**src/rtl/descriptor_memory_arbiter.sv**
```systemverilog
// Two-master round-robin arbiter and burst sequencer for the single-port
// descriptor RAM. Avalon-MM bursts from m0 (control) and m1 (DMA) are
// split into single-beat RAM accesses; the RAM answers reads one cycle
// after the address is presented.
//
// Handshake: a command or write beat from mN is accepted in exactly the
// cycles where mN_waitrequest is low. A read burst is accepted once, in
// the first RD cycle. Each write beat is accepted in a WR cycle where the
// winner holds write high. Read beats are returned as mN_readdatavalid
// pulses. There is no back-pressure on read data.
module descriptor_memory_arbiter #(
   parameter int ADDR_W  = 11,
   parameter int DATA_W  = 32,
   parameter int BE_W    = 4,
   parameter int BURST_W = 4
) (
   input  logic               clk,
   input  logic               reset,
   input  logic [ADDR_W-1:0]  m0_address,
   input  logic [BE_W-1:0]    m0_byteenable,
   input  logic               m0_read,
   input  logic               m0_write,
   input  logic [DATA_W-1:0]  m0_writedata,
   input  logic [BURST_W-1:0] m0_burstcount,
   output logic               m0_waitrequest,
   output logic [DATA_W-1:0]  m0_readdata,
   output logic               m0_readdatavalid,
   input  logic [ADDR_W-1:0]  m1_address,
   input  logic [BE_W-1:0]    m1_byteenable,
   input  logic               m1_read,
   input  logic               m1_write,
   input  logic [DATA_W-1:0]  m1_writedata,
   input  logic [BURST_W-1:0] m1_burstcount,
   output logic               m1_waitrequest,
   output logic [DATA_W-1:0]  m1_readdata,
   output logic               m1_readdatavalid,
   output logic [ADDR_W-1:0]  mem_address,
   output logic [BE_W-1:0]    mem_byteenable,
   output logic               mem_chipselect,
   output logic               mem_write,
   output logic [DATA_W-1:0]  mem_writedata,
   output logic               mem_clken,
   input  logic [DATA_W-1:0]  mem_readdata,
   output logic [1:0]         dbg_state_o
);

   typedef enum logic [1:0] {
      IDLE = 2'd0,
      RD   = 2'd1,
      WR   = 2'd2
   } state_t;

   state_t               state_q, state_d;
   logic                 last_grant_q, last_grant_d;  // 1 = m1 served last
   logic                 win_q, win_d;                // 0 = m0, 1 = m1
   logic [ADDR_W-1:0]    base_q, base_d;
   logic [BURST_W-1:0]   beats_q, beats_d;
   logic [BURST_W-1:0]   offset_q, offset_d;
   logic                 rvalid_q, rvalid_d;          // read return pipe
   logic                 rid_q, rid_d;

   logic                 req0, req1, pick1, accept;
   logic                 w_write;
   logic [BE_W-1:0]      w_be;
   logic [DATA_W-1:0]    w_wdata;
   logic [BURST_W-1:0]   new_bc;
   logic                 last_beat;

   assign req0      = m0_read | m0_write;
   assign req1      = m1_read | m1_write;
   // On a tie the master that was not served last wins.
   assign pick1     = req1 & (~req0 | ~last_grant_q);
   assign new_bc    = pick1 ? m1_burstcount : m0_burstcount;
   assign w_write   = win_q ? m1_write      : m0_write;
   assign w_be      = win_q ? m1_byteenable : m0_byteenable;
   assign w_wdata   = win_q ? m1_writedata  : m0_writedata;
   assign last_beat = (BURST_W'(offset_q + 1'b1) == beats_q);

   // Arbitration, burst sequencing and RAM command generation.
   always_comb begin
      state_d        = state_q;
      last_grant_d   = last_grant_q;
      win_d          = win_q;
      base_d         = base_q;
      beats_d        = beats_q;
      offset_d       = offset_q;
      rvalid_d       = 1'b0;
      rid_d          = win_q;
      accept         = 1'b0;
      mem_chipselect = 1'b0;
      mem_write      = 1'b0;
      mem_address    = base_q + ADDR_W'(offset_q);
      mem_byteenable = '1;
      mem_writedata  = w_wdata;
      case (state_q)
         IDLE: begin
            if (req0 | req1) begin
               win_d        = pick1;
               last_grant_d = pick1;
               base_d       = pick1 ? m1_address : m0_address;
               beats_d      = (new_bc == '0) ? BURST_W'(1) : new_bc;
               offset_d     = '0;
               // A simultaneous read and write is treated as a write.
               state_d      = (pick1 ? m1_write : m0_write) ? WR : RD;
            end
         end
         RD: begin
            accept         = (offset_q == '0);
            mem_chipselect = 1'b1;
            rvalid_d       = 1'b1;
            offset_d       = offset_q + 1'b1;
            if (last_beat) state_d = IDLE;
         end
         WR: begin
            if (w_write) begin
               accept         = 1'b1;
               mem_chipselect = 1'b1;
               mem_write      = 1'b1;
               mem_byteenable = w_be;
               offset_d       = offset_q + 1'b1;
               if (last_beat) state_d = IDLE;
            end
         end
         default: state_d = IDLE;
      endcase
   end

   // State and datapath registers; reset abandons any burst and in-flight read.
   always_ff @(posedge clk) begin
      if (reset) begin
         state_q      <= IDLE;
         last_grant_q <= 1'b1;
         win_q        <= 1'b0;
         base_q       <= '0;
         beats_q      <= BURST_W'(1);
         offset_q     <= '0;
         rvalid_q     <= 1'b0;
         rid_q        <= 1'b0;
      end else begin
         state_q      <= state_d;
         last_grant_q <= last_grant_d;
         win_q        <= win_d;
         base_q       <= base_d;
         beats_q      <= beats_d;
         offset_q     <= offset_d;
         rvalid_q     <= rvalid_d;
         rid_q        <= rid_d;
      end
   end

   assign m0_waitrequest   = ~(accept & ~win_q);
   assign m1_waitrequest   = ~(accept &  win_q);
   assign m0_readdata      = mem_readdata;
   assign m1_readdata      = mem_readdata;
   assign m0_readdatavalid = rvalid_q & ~rid_q;
   assign m1_readdatavalid = rvalid_q &  rid_q;
   assign mem_clken        = 1'b1;
   assign dbg_state_o      = state_q;

endmodule
```
**config.mk**
```make
export PLATFORM = asap7
export DESIGN_NAME = descriptor_memory_arbiter
export DESIGN_NICKNAME = d
export VERILOG_FILES = /design/src/rtl/descriptor_memory_arbiter.sv
export SDC_FILE = /design/constraint.sdc
export NUM_CORES = 1
export LEC_CHECK = 0
export BUFFER_PORTS_ARGS = -buffer_cell BUFx2_ASAP7_75t_R
export CELL_PAD_IN_SITES_DETAIL_PLACEMENT = 1
export CELL_PAD_IN_SITES_GLOBAL_PLACEMENT = 1
export CORE_ASPECT_RATIO = 0.9
export CORE_MARGIN = 1
export CORE_UTILIZATION = 27
export CORNER = WC
export DETAILED_ROUTE_END_ITERATION = 7
export PLACE_DENSITY_LB_ADDON = 0.2
export SYNTH_ARGS = -nofsm -noshare
export SYNTH_HDL_FRONTEND = slang
export SYNTH_SLANG_ARGS = --single-unit
```
**constraint.sdc**
```tcl
# times in ps, capacitances in fF
create_clock -name clk -period 560 [get_ports clk]
set_input_delay 0 -clock clk [delete_from_list [all_inputs] [get_ports clk]]
set_output_delay 0 -clock clk [all_outputs]
set_load 0.5 [all_outputs]
```
==> results.yml, run 1 <==
power_and_ir_drop:
  power_uw: 199
  p_leak_nw: 573
  ir_drop_uv: 1170
  power_per_cell_area_nw_per_um2: 4210
setup_path:
  arrival_time_of_data_at_the_critical_path_endpoint_ps: 566
  worstPathMaxFanout: 2
  setup.worst_path.start_class: "register"
  worst-setup-path-type: "register to primary output"
  critical_path.endpoint_type: "primary output"
  required_ps: 560
clock_network:
  tritoncts: "built"
  clockBufferDepth: 2
  clock_tree.htree_level_count: 1
  root_buffer: "BUFx4_ASAP7_75t_R"
  numCtsBuffers: 3
  insertion_delay_ps: 78
  clock_pin_slew_on_the_worst_setup_and_hold_paths_ps: 41
  cts.sinks: 25
route:
  wirelength_um: 1070
  initialDrtViolationCount: 39
  ant_nets: 0
  remaining_drc_errors: 0
  detail_route.wl_per_cell_um: 1.95
  route.detailed.vias_per_inst: 6.05
  vias: 3329
  drt_pre_antenna_iters: 3
final_layout:
  ff_latch_area_um2: 7.29
  filler_cell_count: 891
  multi_input_area_um2: 21.9
  final_layout_size_suffix_gt1_frac: 0.658
  final_net_count: 610
  areaGrowthSynthToFinish_pct: 26.5
  utilization: 0.346
  most-common-layout-cells: "191 x BUFx2_ASAP7_75t_R, 57 x AND2x2_ASAP7_75t_R, 49 x AO21x1_ASAP7_75t_R"
  layout.cells.most_common: "BUFx2_ASAP7_75t_R"
  instances_no_fill: 550
  insertedDiodeCount: 0
die:
  die_height_um: 13.2
  core_area_um2: 137
  initial_utilization: 0.274
  top_level_ports: 260
  dieWidth_um: 14.4
  std_cell_rows: 41
  dieArea_um2: 190
grt:
  first_pass_grt_wire_length_um: 1660
  vias_in_the_first_global_route: 3250
  grtUsageTotal: 0.0664
  grt_ovf: 0
  grt_max_degree: 26
logic_synthesis:
  synth_cell_types: 29
  yosysWarningCount: 1
  mappedNetlistArea_um2: 37.5
  synth_seq_area_share: 0.195
  synth_area_per_cell_um2: 0.102
  yosys_register_bits: 25
  mapped_nets: 509
  netlist_instances: 368
sta:
  final_critical_path_setup_slack_ps: -6.22
  slew_violations: 0
  grt_setup_unrepaired: "yes"
  finClkSkew_ps: 3.90
  post-route-min-period_ps: 566
  final_hold_viol_count: 0
  finalSetupViolCount: 1
  timing.slew.headroom: 0.334
  final.period_utilization: 1.01
  worst_tran_pin_value_ps: 213
  maxClockFrequency_ghz: 1.77
status:
  violated_checks: "setup timing"
  run_status: "finished with violations"
place:
  port_bufs: 162
  dp.cells: 522
  dp_hpwl_um: 889
  place.gp.congestion: 0.574
worst_hold_path:
  class_of_the_tightest_hold_or_removal_check: "input port to primary output"
job:
  number_of_max_cap_violations: 0
[Yosys cell counts]
cell type              n  area share
OR2x2_ASAP7_75t_R      4      0.0093
INVx1_ASAP7_75t_R     26       0.030
OR4x1_ASAP7_75t_R      2      0.0054
AO32x1_ASAP7_75t_R     1      0.0031
OAI21x1_ASAP7_75t_R    4       0.012
FAx1_ASAP7_75t_R       1      0.0054
NAND2x1_ASAP7_75t_R   23       0.054
AND3x1_ASAP7_75t_R     4      0.0093
OR3x1_ASAP7_75t_R     12       0.028
NAND3x1_ASAP7_75t_R    1      0.0043
NOR2x1_ASAP7_75t_R     6       0.014
OA21x2_ASAP7_75t_R     7       0.019
BUFx3_ASAP7_75t_R      2      0.0047
BUFx2_ASAP7_75t_R     95        0.18
TIEHIx1_ASAP7_75t_R    1      0.0012
OR5x1_ASAP7_75t_R      1      0.0031
OA211x2_ASAP7_75t_R   19       0.059
OA22x2_ASAP7_75t_R     1      0.0039
AOI21x1_ASAP7_75t_R    2      0.0062
AND4x1_ASAP7_75t_R     2      0.0054
MAJx2_ASAP7_75t_R      4       0.014
AND2x2_ASAP7_75t_R    57        0.13
OA31x2_ASAP7_75t_R     1      0.0058
XNOR2x2_ASAP7_75t_R    6       0.026
XOR2x2_ASAP7_75t_R     9       0.039
DFFHQNx1_ASAP7_75t_R  25        0.19
AO22x1_ASAP7_75t_R     2      0.0070
OAI22x1_ASAP7_75t_R    1      0.0039
AO21x1_ASAP7_75t_R    49        0.11
[critical path: stages, from the launching register on]
cell and delay [ps]:
DFFHQNx1_ASAP7_75t_R 86, OR2x2_ASAP7_75t_R 45, INVx2_ASAP7_75t_R 15, FAx1_ASAP7_75t_R 31
MAJx2_ASAP7_75t_R 52, MAJx2_ASAP7_75t_R 46, OR5x1_ASAP7_75t_R 82, OR3x1_ASAP7_75t_R 55
XOR2x2_ASAP7_75t_R 52, BUFx3_ASAP7_75t_R 24
[area by class of cell]
type                            instances  area share
Tie cell                                1    0.000923
Inverter                               26      0.0249
Clock buffer                            4      0.0108
Sequential cell                        25       0.154
Tap cell                               82      0.0504
Multi-Input combinational cell        219       0.462
Timing Repair Buffer                  193       0.297
[path summary, 6_finish.rpt]
| check | from | endpoint | slack (ps) | cells past startpoint |
|---|---|---|---|---|
| max | base_q[0]$_SDFFE_PP0P_ | mem_address[10] | -6 | 9 |
| min | mem_readdata[19] | m0_readdata[19] | 0.02 | 0 |
| max reg2reg | dbg_state_o[1]$_SDFFE_PP0P_ | beats_q[0]$_SDFFE_PP1P_ | 169 | 4 |
| min reg2reg | dbg_state_o[1]$_SDFFE_PP0P_ | rvalid_q$_SDFF_PP0_ | 120 | 1 |
[power breakdown]
| group | internal, mW | switching [mW] |
|---|---|---|
| sequential | 0.0540 | 0.00851 |
| clock | 0.0135 | 0.0130 |
| combinational | 0.0659 | 0.0440 |
| total | 0.133 | 0.0655 |
[kinds of logic (layout without fill, tap and decap cells)]
group                      count (synthesis)  after routing  share of synthesized area
buffers and inverters                    123            223                      0.220
other                                      1              1                    0.00117
DFF                                       25             25                      0.195
AOI/OAI and AO/OA                         87             87                      0.235
and+or+nand+nor                          112            112                      0.266
xor gates and xnor gates                  15             15                     0.0642
adders and majority gates                  5              5                     0.0195
[sequential cells by signal, summed over array words and instances (netlist names)]
name          count
dbg_state_o       2
rid_d             1
rvalid_q          1
rid_q             1
beats_q           4
base_q           11
last_grant_q      1
offset_q          4
[layer usage]
metal	track usage	wire length, um
M2	0.144	426
M7	0	0
M4	0.0258	92
M3	0.126	469
M6	0.00163	1
M5	0.0282	85
[metrics by stage]
| step | worst slack [ps] | cell area, um^2 | hold WS [ps] | TNS [ps] |
|---|---|---|---|---|
| detailed placement | 39.8 | 45.1 | 0.0152 | 0 |
| CTS | -18.1 | 47.0 | 0.0152 | -38.5 |
| finish | -6.22 | 47.4 | 0.0154 | -6.22 |
| global placement | 45.5 | 45.1 | 0.0152 | 0 |
| global route | -22.7 | 47.4 | 0.0181 | -60.4 |
| floorplan | 59.2 | 37.5 | -7.24 | 0 |
[what timing repair did]
| item | CTS | global route |
|---|---|---|
| setup buffers | 3 | 4 |
| endpoints found under the setup margin | 3 | 4 |
| endpoints found under the hold margin | 15 | 1 |
| pin swaps | 7 | 5 |
| resized for setup | 3 | 0 |
| hold buffers | 16 | 1 |
Note: power is estimated with default switching activity, not from simulation.
==> run 2, diff against run 1 <==
--- a/config.mk
+++ b/config.mk
@@ -14,6 +14,7 @@
 export CORNER = WC
 export DETAILED_ROUTE_END_ITERATION = 7
 export PLACE_DENSITY_LB_ADDON = 0.2
+export REMOVE_ABC_BUFFERS = 1
 export SYNTH_ARGS = -nofsm -noshare
 export SYNTH_HDL_FRONTEND = slang
 export SYNTH_SLANG_ARGS = --single-unit
==> results.yml, run 2 (synthesis gave the netlist of run 1 again) <==
grt:
  grt_max_degree: 42
  grt_ovf: 0
  grtUsageTotal: 0.0960
  vias_in_the_first_global_route: 3522
  first_pass_grt_wire_length_um: 2180
final_layout:
  layout.cells.most_common: "BUFx2_ASAP7_75t_R"
  most-common-layout-cells: "191 x BUFx2_ASAP7_75t_R, 57 x AND2x2_ASAP7_75t_R, 49 x AO21x1_ASAP7_75t_R"
  final_net_count: 611
  final_layout_size_suffix_gt1_frac: 0.661
  areaGrowthSynthToFinish_pct: 27.4
  number_of_flip_flops_in_the_largest_register: 11
  instances_no_fill: 551
  largest_registers: "base_q x11, beats_q x4, offset_q x4"
  insertedDiodeCount: 0
  registers.top_by_ff_count: "base_q"
die:
  initial_utilization: 0.274
  core_area_um2: 137
  std_cell_rows: 41
  dieWidth_um: 14.4
  die_height_um: 13.2
  dieArea_um2: 190
  top_level_ports: 260
setup_path:
  crit_chain: "OR2x2, INVx2, FAx1, MAJx2, MAJx2, OR5x1, OR3x1, XOR2x2, BUFx3"
  timing.critical_path.from: "offset_q[0]$_SDFFE_PP0P_"
  arrival_time_of_data_at_the_critical_path_endpoint_ps: 577
  worst_path_max_delay_cell: "DFFHQNx1_ASAP7_75t_R"
  required_ps: 560
  worstPathMaxFanout: 3
  timing.critical_path.slowest_cell_delay_ps: 88
  r2r-start: "offset_q[0]$_SDFFE_PP0P_"
  critical_path.endpoint_type: "primary output"
  worst-setup-path-type: "register to primary output"
  crit_path_frequent_cell: "MAJx2_ASAP7_75t_R"
  cp.buffers_inverters: 2
  setup.worst_path.start_class: "register"
  timing.critical_path.max_delay_family: "simple AND/OR/NAND/NOR gates"
clock_network:
  numCtsBuffers: 3
  insertion_delay_ps: 80
  cts.sinks: 25
  root_buffer: "BUFx4_ASAP7_75t_R"
  clockBufferDepth: 2
  tritoncts: "built"
  clock_tree.htree_level_count: 1
  clock_pin_slew_on_the_worst_setup_and_hold_paths_ps: 45
sta:
  grt_setup_unrepaired: "yes"
  maxClockFrequency_ghz: 1.73
  worst_tran_pin_value_ps: 210
  slew_violations: 0
  final.period_utilization: 1.03
  finalSetupViolCount: 3
  final_critical_path_setup_slack_ps: -16.6
  post-route-min-period_ps: 577
  finClkSkew_ps: 5.20
  final_hold_viol_count: 0
  setup_total_negative_slack_ps: -23.6
  timing.slew.headroom: 0.344
power_and_ir_drop:
  clkPwrFrac: 0.168
  power_frac_comb: 0.530
  p_sw_uw: 68.2
  seq_power_share: 0.302
  p_leak_nw: 581
  ir_drop_uv: 1160
  power.internal_uw: 142
  power_per_cell_area_nw_per_um2: 4420
  power_switching_share: 0.323
place:
  dp.cells: 521
  port_bufs: 162
  dp_hpwl_um: 1380
  post-place-ws_ps: 30.2
  place.gp.congestion: 0.589
status:
  violated_checks: "setup timing"
  run_status: "finished with violations"
job:
  number_of_max_cap_violations: 0
route:
  detail_route.wl_per_cell_um: 2.85
  route.detailed.vias_per_inst: 6.26
  drt_pre_antenna_iters: 3
  wirelength_um: 1570
  ant_nets: 0
  vias: 3449
  initialDrtViolationCount: 74
  remaining_drc_errors: 0
worst_hold_path:
  holdCritStartpoint: "mem_readdata[13]"
  class_of_the_tightest_hold_or_removal_check: "input port to primary output"
[run 2: cell count changes in the layout (fill, tap and decap cells not counted)]
cell                  previous run  this run
BUFx10_ASAP7_75t_R               1         0
BUFx24_ASAP7_75t_R               0         1
BUFx3_ASAP7_75t_R                2         3
DFFHQNx1_ASAP7_75t_R            25        24
DFFHQNx2_ASAP7_75t_R             0         1
[run 2: final cells by class]
cell class / instances / area, um^2
flip-flops and latches: 25 / 7.30
fillers: 932 / 89.1
clock buffers: 4 / 0.744
inverters: 26 / 1.18
well taps: 82 / 2.39
repair buffers: 194 / 14.2
multi-input cells: 219 / 21.9
tie cells: 1 / 0.0437
[run 2: stage by stage]
stage / hold WS [ps] / utilization / area (um^2) / total power, mW
6_report: 0.0181 / 0.349 / 47.7 / 0.211
5_1_grt: 0.0204 / 0.349 / 47.7 / 0.220
4_1_cts: 0.0189 / 0.347 / 47.5 / 0.212
3_5_place_dp: 0.0189 / 0.329 / 45.1 / 0.175
3_3_place_gp: 0.0189 / 0.329 / 45.1 / 0.174
2_1_floorplan: -7.24 / - / 30.4 / 0.136
[run 2: final timing paths]
check	slack, ps	cells past startpoint	end
max	-17	9	mem_address[10]
max reg2reg	163	8	dbg_state_o[1]$_SDFFE_PP0P_
min reg2reg	120	1	rvalid_q$_SDFF_PP0_
min	0.02	0	m0_readdata[13]
[run 2: power by group through the flow]
stage	registers, mW	logic, mW	clock network (mW)
6_report	0.0637	0.112	0.0355
5_1_grt	0.0647	0.118	0.0370
4_1_cts	0.0638	0.113	0.0358
3_5_place_dp	0.0659	0.109	0
3_3_place_gp	0.0658	0.108	0
2_1_floorplan	0.0657	0.0702	0
[run 2: metal layers]
metal  vias to the layer above  track usage  wire length, um
M1                        1323            -                -
M2                        1653        0.163              488
M3                         252        0.118              448
M4                         192        0.106              316
M5                          29       0.0859              251
M6                           0       0.0381               68
M7                           -            0                0
[run 2: what timing repair did]
item | CTS | global route
pin swaps | 6 | 4
hold buffers | 17 | 1
endpoints found under the setup margin | 4 | 4
setup buffers | 5 | 3
gates resized for setup | 4 | 0
hold endpoints to repair | 16 | 1
[run 2: worst reg2reg max path, stage delays in order (launching register included)]
cell and delay, ps:
DFFHQNx1_ASAP7_75t_R 88, BUFx2_ASAP7_75t_R 36, BUFx2_ASAP7_75t_R 27, BUFx2_ASAP7_75t_R 40, INVx1_ASAP7_75t_R 36, OR3x1_ASAP7_75t_R 32, AND3x1_ASAP7_75t_R 43, OA31x2_ASAP7_75t_R 45
OA21x2_ASAP7_75t_R 31
==> run 3, diff against run 2 <==
==> constraint.sdc (replaced) <==
# times in ps, capacitances in fF
create_clock -name clk -period 560 [get_ports clk]
set_input_delay 0 -clock clk [delete_from_list [all_inputs] [get_ports clk]]
set_output_delay 0 -clock clk [all_outputs]
set_load 1 [all_outputs]
==> results.yml, run 3 (synthesis gave the netlist of run 1 again) <==
status:
  run_status: "finished with violations"
  violated_checks: "setup timing"
final_layout:
  layout.cells.most_common: "BUFx2_ASAP7_75t_R"
  insertedDiodeCount: 0
  number_of_flip_flops_in_the_largest_register: 11
  final_net_count: 609
  most-common-layout-cells: "188 x BUFx2_ASAP7_75t_R, 57 x AND2x2_ASAP7_75t_R, 49 x AO21x1_ASAP7_75t_R"
  utilization: 0.346
  areaGrowthSynthToFinish_pct: 26.2
  registers.top_by_ff_count: "base_q"
  final_layout_size_suffix_gt1_frac: 0.660
  largest_registers: "base_q x11, beats_q x4, offset_q x4"
  instances_no_fill: 549
  final_cell_area_um2: 47.3
power_and_ir_drop:
  power_per_cell_area_nw_per_um2: 4250
  p_leak_nw: 571
  ir_drop_uv: 1210
setup_path:
  worstPathMaxFanout: 2
  required_ps: 560
  setup.worst_path.start_class: "register"
  crit_path_frequent_cell: "MAJx2_ASAP7_75t_R"
  arrival_time_of_data_at_the_critical_path_endpoint_ps: 564
  reg2reg_slack_ps: 175
  crit_chain: "OR2x2, INVx2, FAx1, MAJx2, MAJx2, OR5x1, OR3x1, XOR2x2, BUFx3"
  worst-setup-path-type: "register to primary output"
  critical_path.endpoint_type: "primary output"
  worst_path_max_delay_cell: "DFFHQNx1_ASAP7_75t_R"
  timing.critical_path.slowest_cell_delay_ps: 88
route:
  drt_pre_antenna_iters: 3
  vias: 3449
  m4_wirelength_um: 306
  wirelength_um: 1570
  remaining_drc_errors: 0
  drt-m2-wl_um: 490
  initialDrtViolationCount: 76
  detail_route.wl_per_cell_um: 2.86
  wl_m3_um: 455
  route.detailed.vias_per_inst: 6.28
  ant_nets: 0
place:
  dp_hpwl_um: 1380
  place.gp.congestion: 0.586
  port_bufs: 162
  dp.cells: 522
  area_after_detailed_placement_um2: 45.1
grt:
  grtUsageTotal: 0.0956
  grt.m2_usage: 0.166
  grt_ovf: 0
  grt_max_degree: 42
  grt_use_m3: 0.118
  vias_in_the_first_global_route: 3481
  globalRoutem4Util: 0.102
  first_pass_grt_wire_length_um: 2160
  global_route.peak_usage_layer: "M2"
die:
  initial_utilization: 0.274
  die_height_um: 13.2
  std_cell_rows: 41
  dieArea_um2: 190
  dieWidth_um: 14.4
  core_area_um2: 137
  top_level_ports: 260
sta:
  timing.slew.headroom: 0.355
  grt_setup_unrepaired: "yes"
  final.period_utilization: 1.01
  maxClockFrequency_ghz: 1.77
  finalSetupViolCount: 1
  finClkSkew_ps: 5.94
  slew_violations: 0
  final_hold_viol_count: 0
  final_critical_path_setup_slack_ps: -3.63
  worst_tran_pin_value_ps: 206
  post-route-min-period_ps: 564
  setup_total_negative_slack_ps: -3.63
clock_network:
  root_buffer: "BUFx4_ASAP7_75t_R"
  cts.sinks: 25
  clock_pin_slew_on_the_worst_setup_and_hold_paths_ps: 47
  numCtsBuffers: 3
  insertion_delay_ps: 80
  clock_tree.htree_level_count: 1
  tritoncts: "built"
  clockBufferDepth: 2
worst_hold_path:
  class_of_the_tightest_hold_or_removal_check: "input port to primary output"
job:
  number_of_max_cap_violations: 0
## run 3: cell types whose count changed in the layout (fill, tap and decap cells not counted), sizes merged
| cell | change |
|---|---|
| BUF | -3 |
| INV | +1 |
## run 3: path summary, 6_finish.rpt
path	start	end	depth (start not counted)
worst max-delay path	base_q[0]$_SDFFE_PP0P_	mem_address[10]	9
worst min-delay path	mem_readdata[13]	m0_readdata[13]	0
worst max register to register	rid_d$_SDFFE_PP0P_	offset_q[2]$_SDFFE_PP0P_	5
worst min register to register	dbg_state_o[1]$_SDFFE_PP0P_	rvalid_q$_SDFF_PP0_	1
## run 3: per-layer routing
layer / share of wire / vias up
M7: 0 / -
M6: 0.043 / 4
M5: 0.16 / 22
M4: 0.20 / 200
M3: 0.29 / 280
M2: 0.31 / 1624
M1: - / 1319
## run 3: layout make-up
type / count / area, um^2
clock buffers: 3 / 0.306
tie cells: 1 / 0.0437
fillers: 921 / 89.6
clock inverters: 1 / 0.117
repair buffers: 192 / 14.1
well taps: 82 / 2.39
flip-flops and latches: 25 / 7.30
multi-input cells: 219 / 21.9
inverters: 26 / 1.18
## run 3: worst max-delay path, delay by kind of cell (launching register included)
| family | cells | cell delay, ps |
|---|---|---|
| buffers and inverters | 2 | 39 |
| adders and majority gates | 3 | 128 |
| xor gates and xnor gates | 1 | 51 |
| DFF | 1 | 88 |
| and+or+nand+nor | 3 | 176 |
## run 3: through the flow
stage,hold slack (ps),power [mW],setup slack [ps]
after CTS,0.0370,0.203,-24.2
after detailed placement,0.0370,0.178,36.4
final,0.0353,0.201,-3.63
after floorplan,-7.24,0.139,-81.0
after global placement,0.0370,0.178,46.4
after global routing,0.0382,0.210,-22.4
## run 3: what timing repair did
item	in CTS	in global routing
pin swaps	7	5
hold buffers	19	0
setup buffers	3	1
resized for setup	4	0
setup endpoints to repair	4	6
endpoints found under the hold margin	17	0
## run 3: where the power goes
part           switching [mW]  internal [mW]  total [mW]
clock                  0.0145        0.00876      0.0232
sequential            0.00961         0.0540      0.0637
combinational          0.0474         0.0662       0.114
total                  0.0715          0.129       0.201
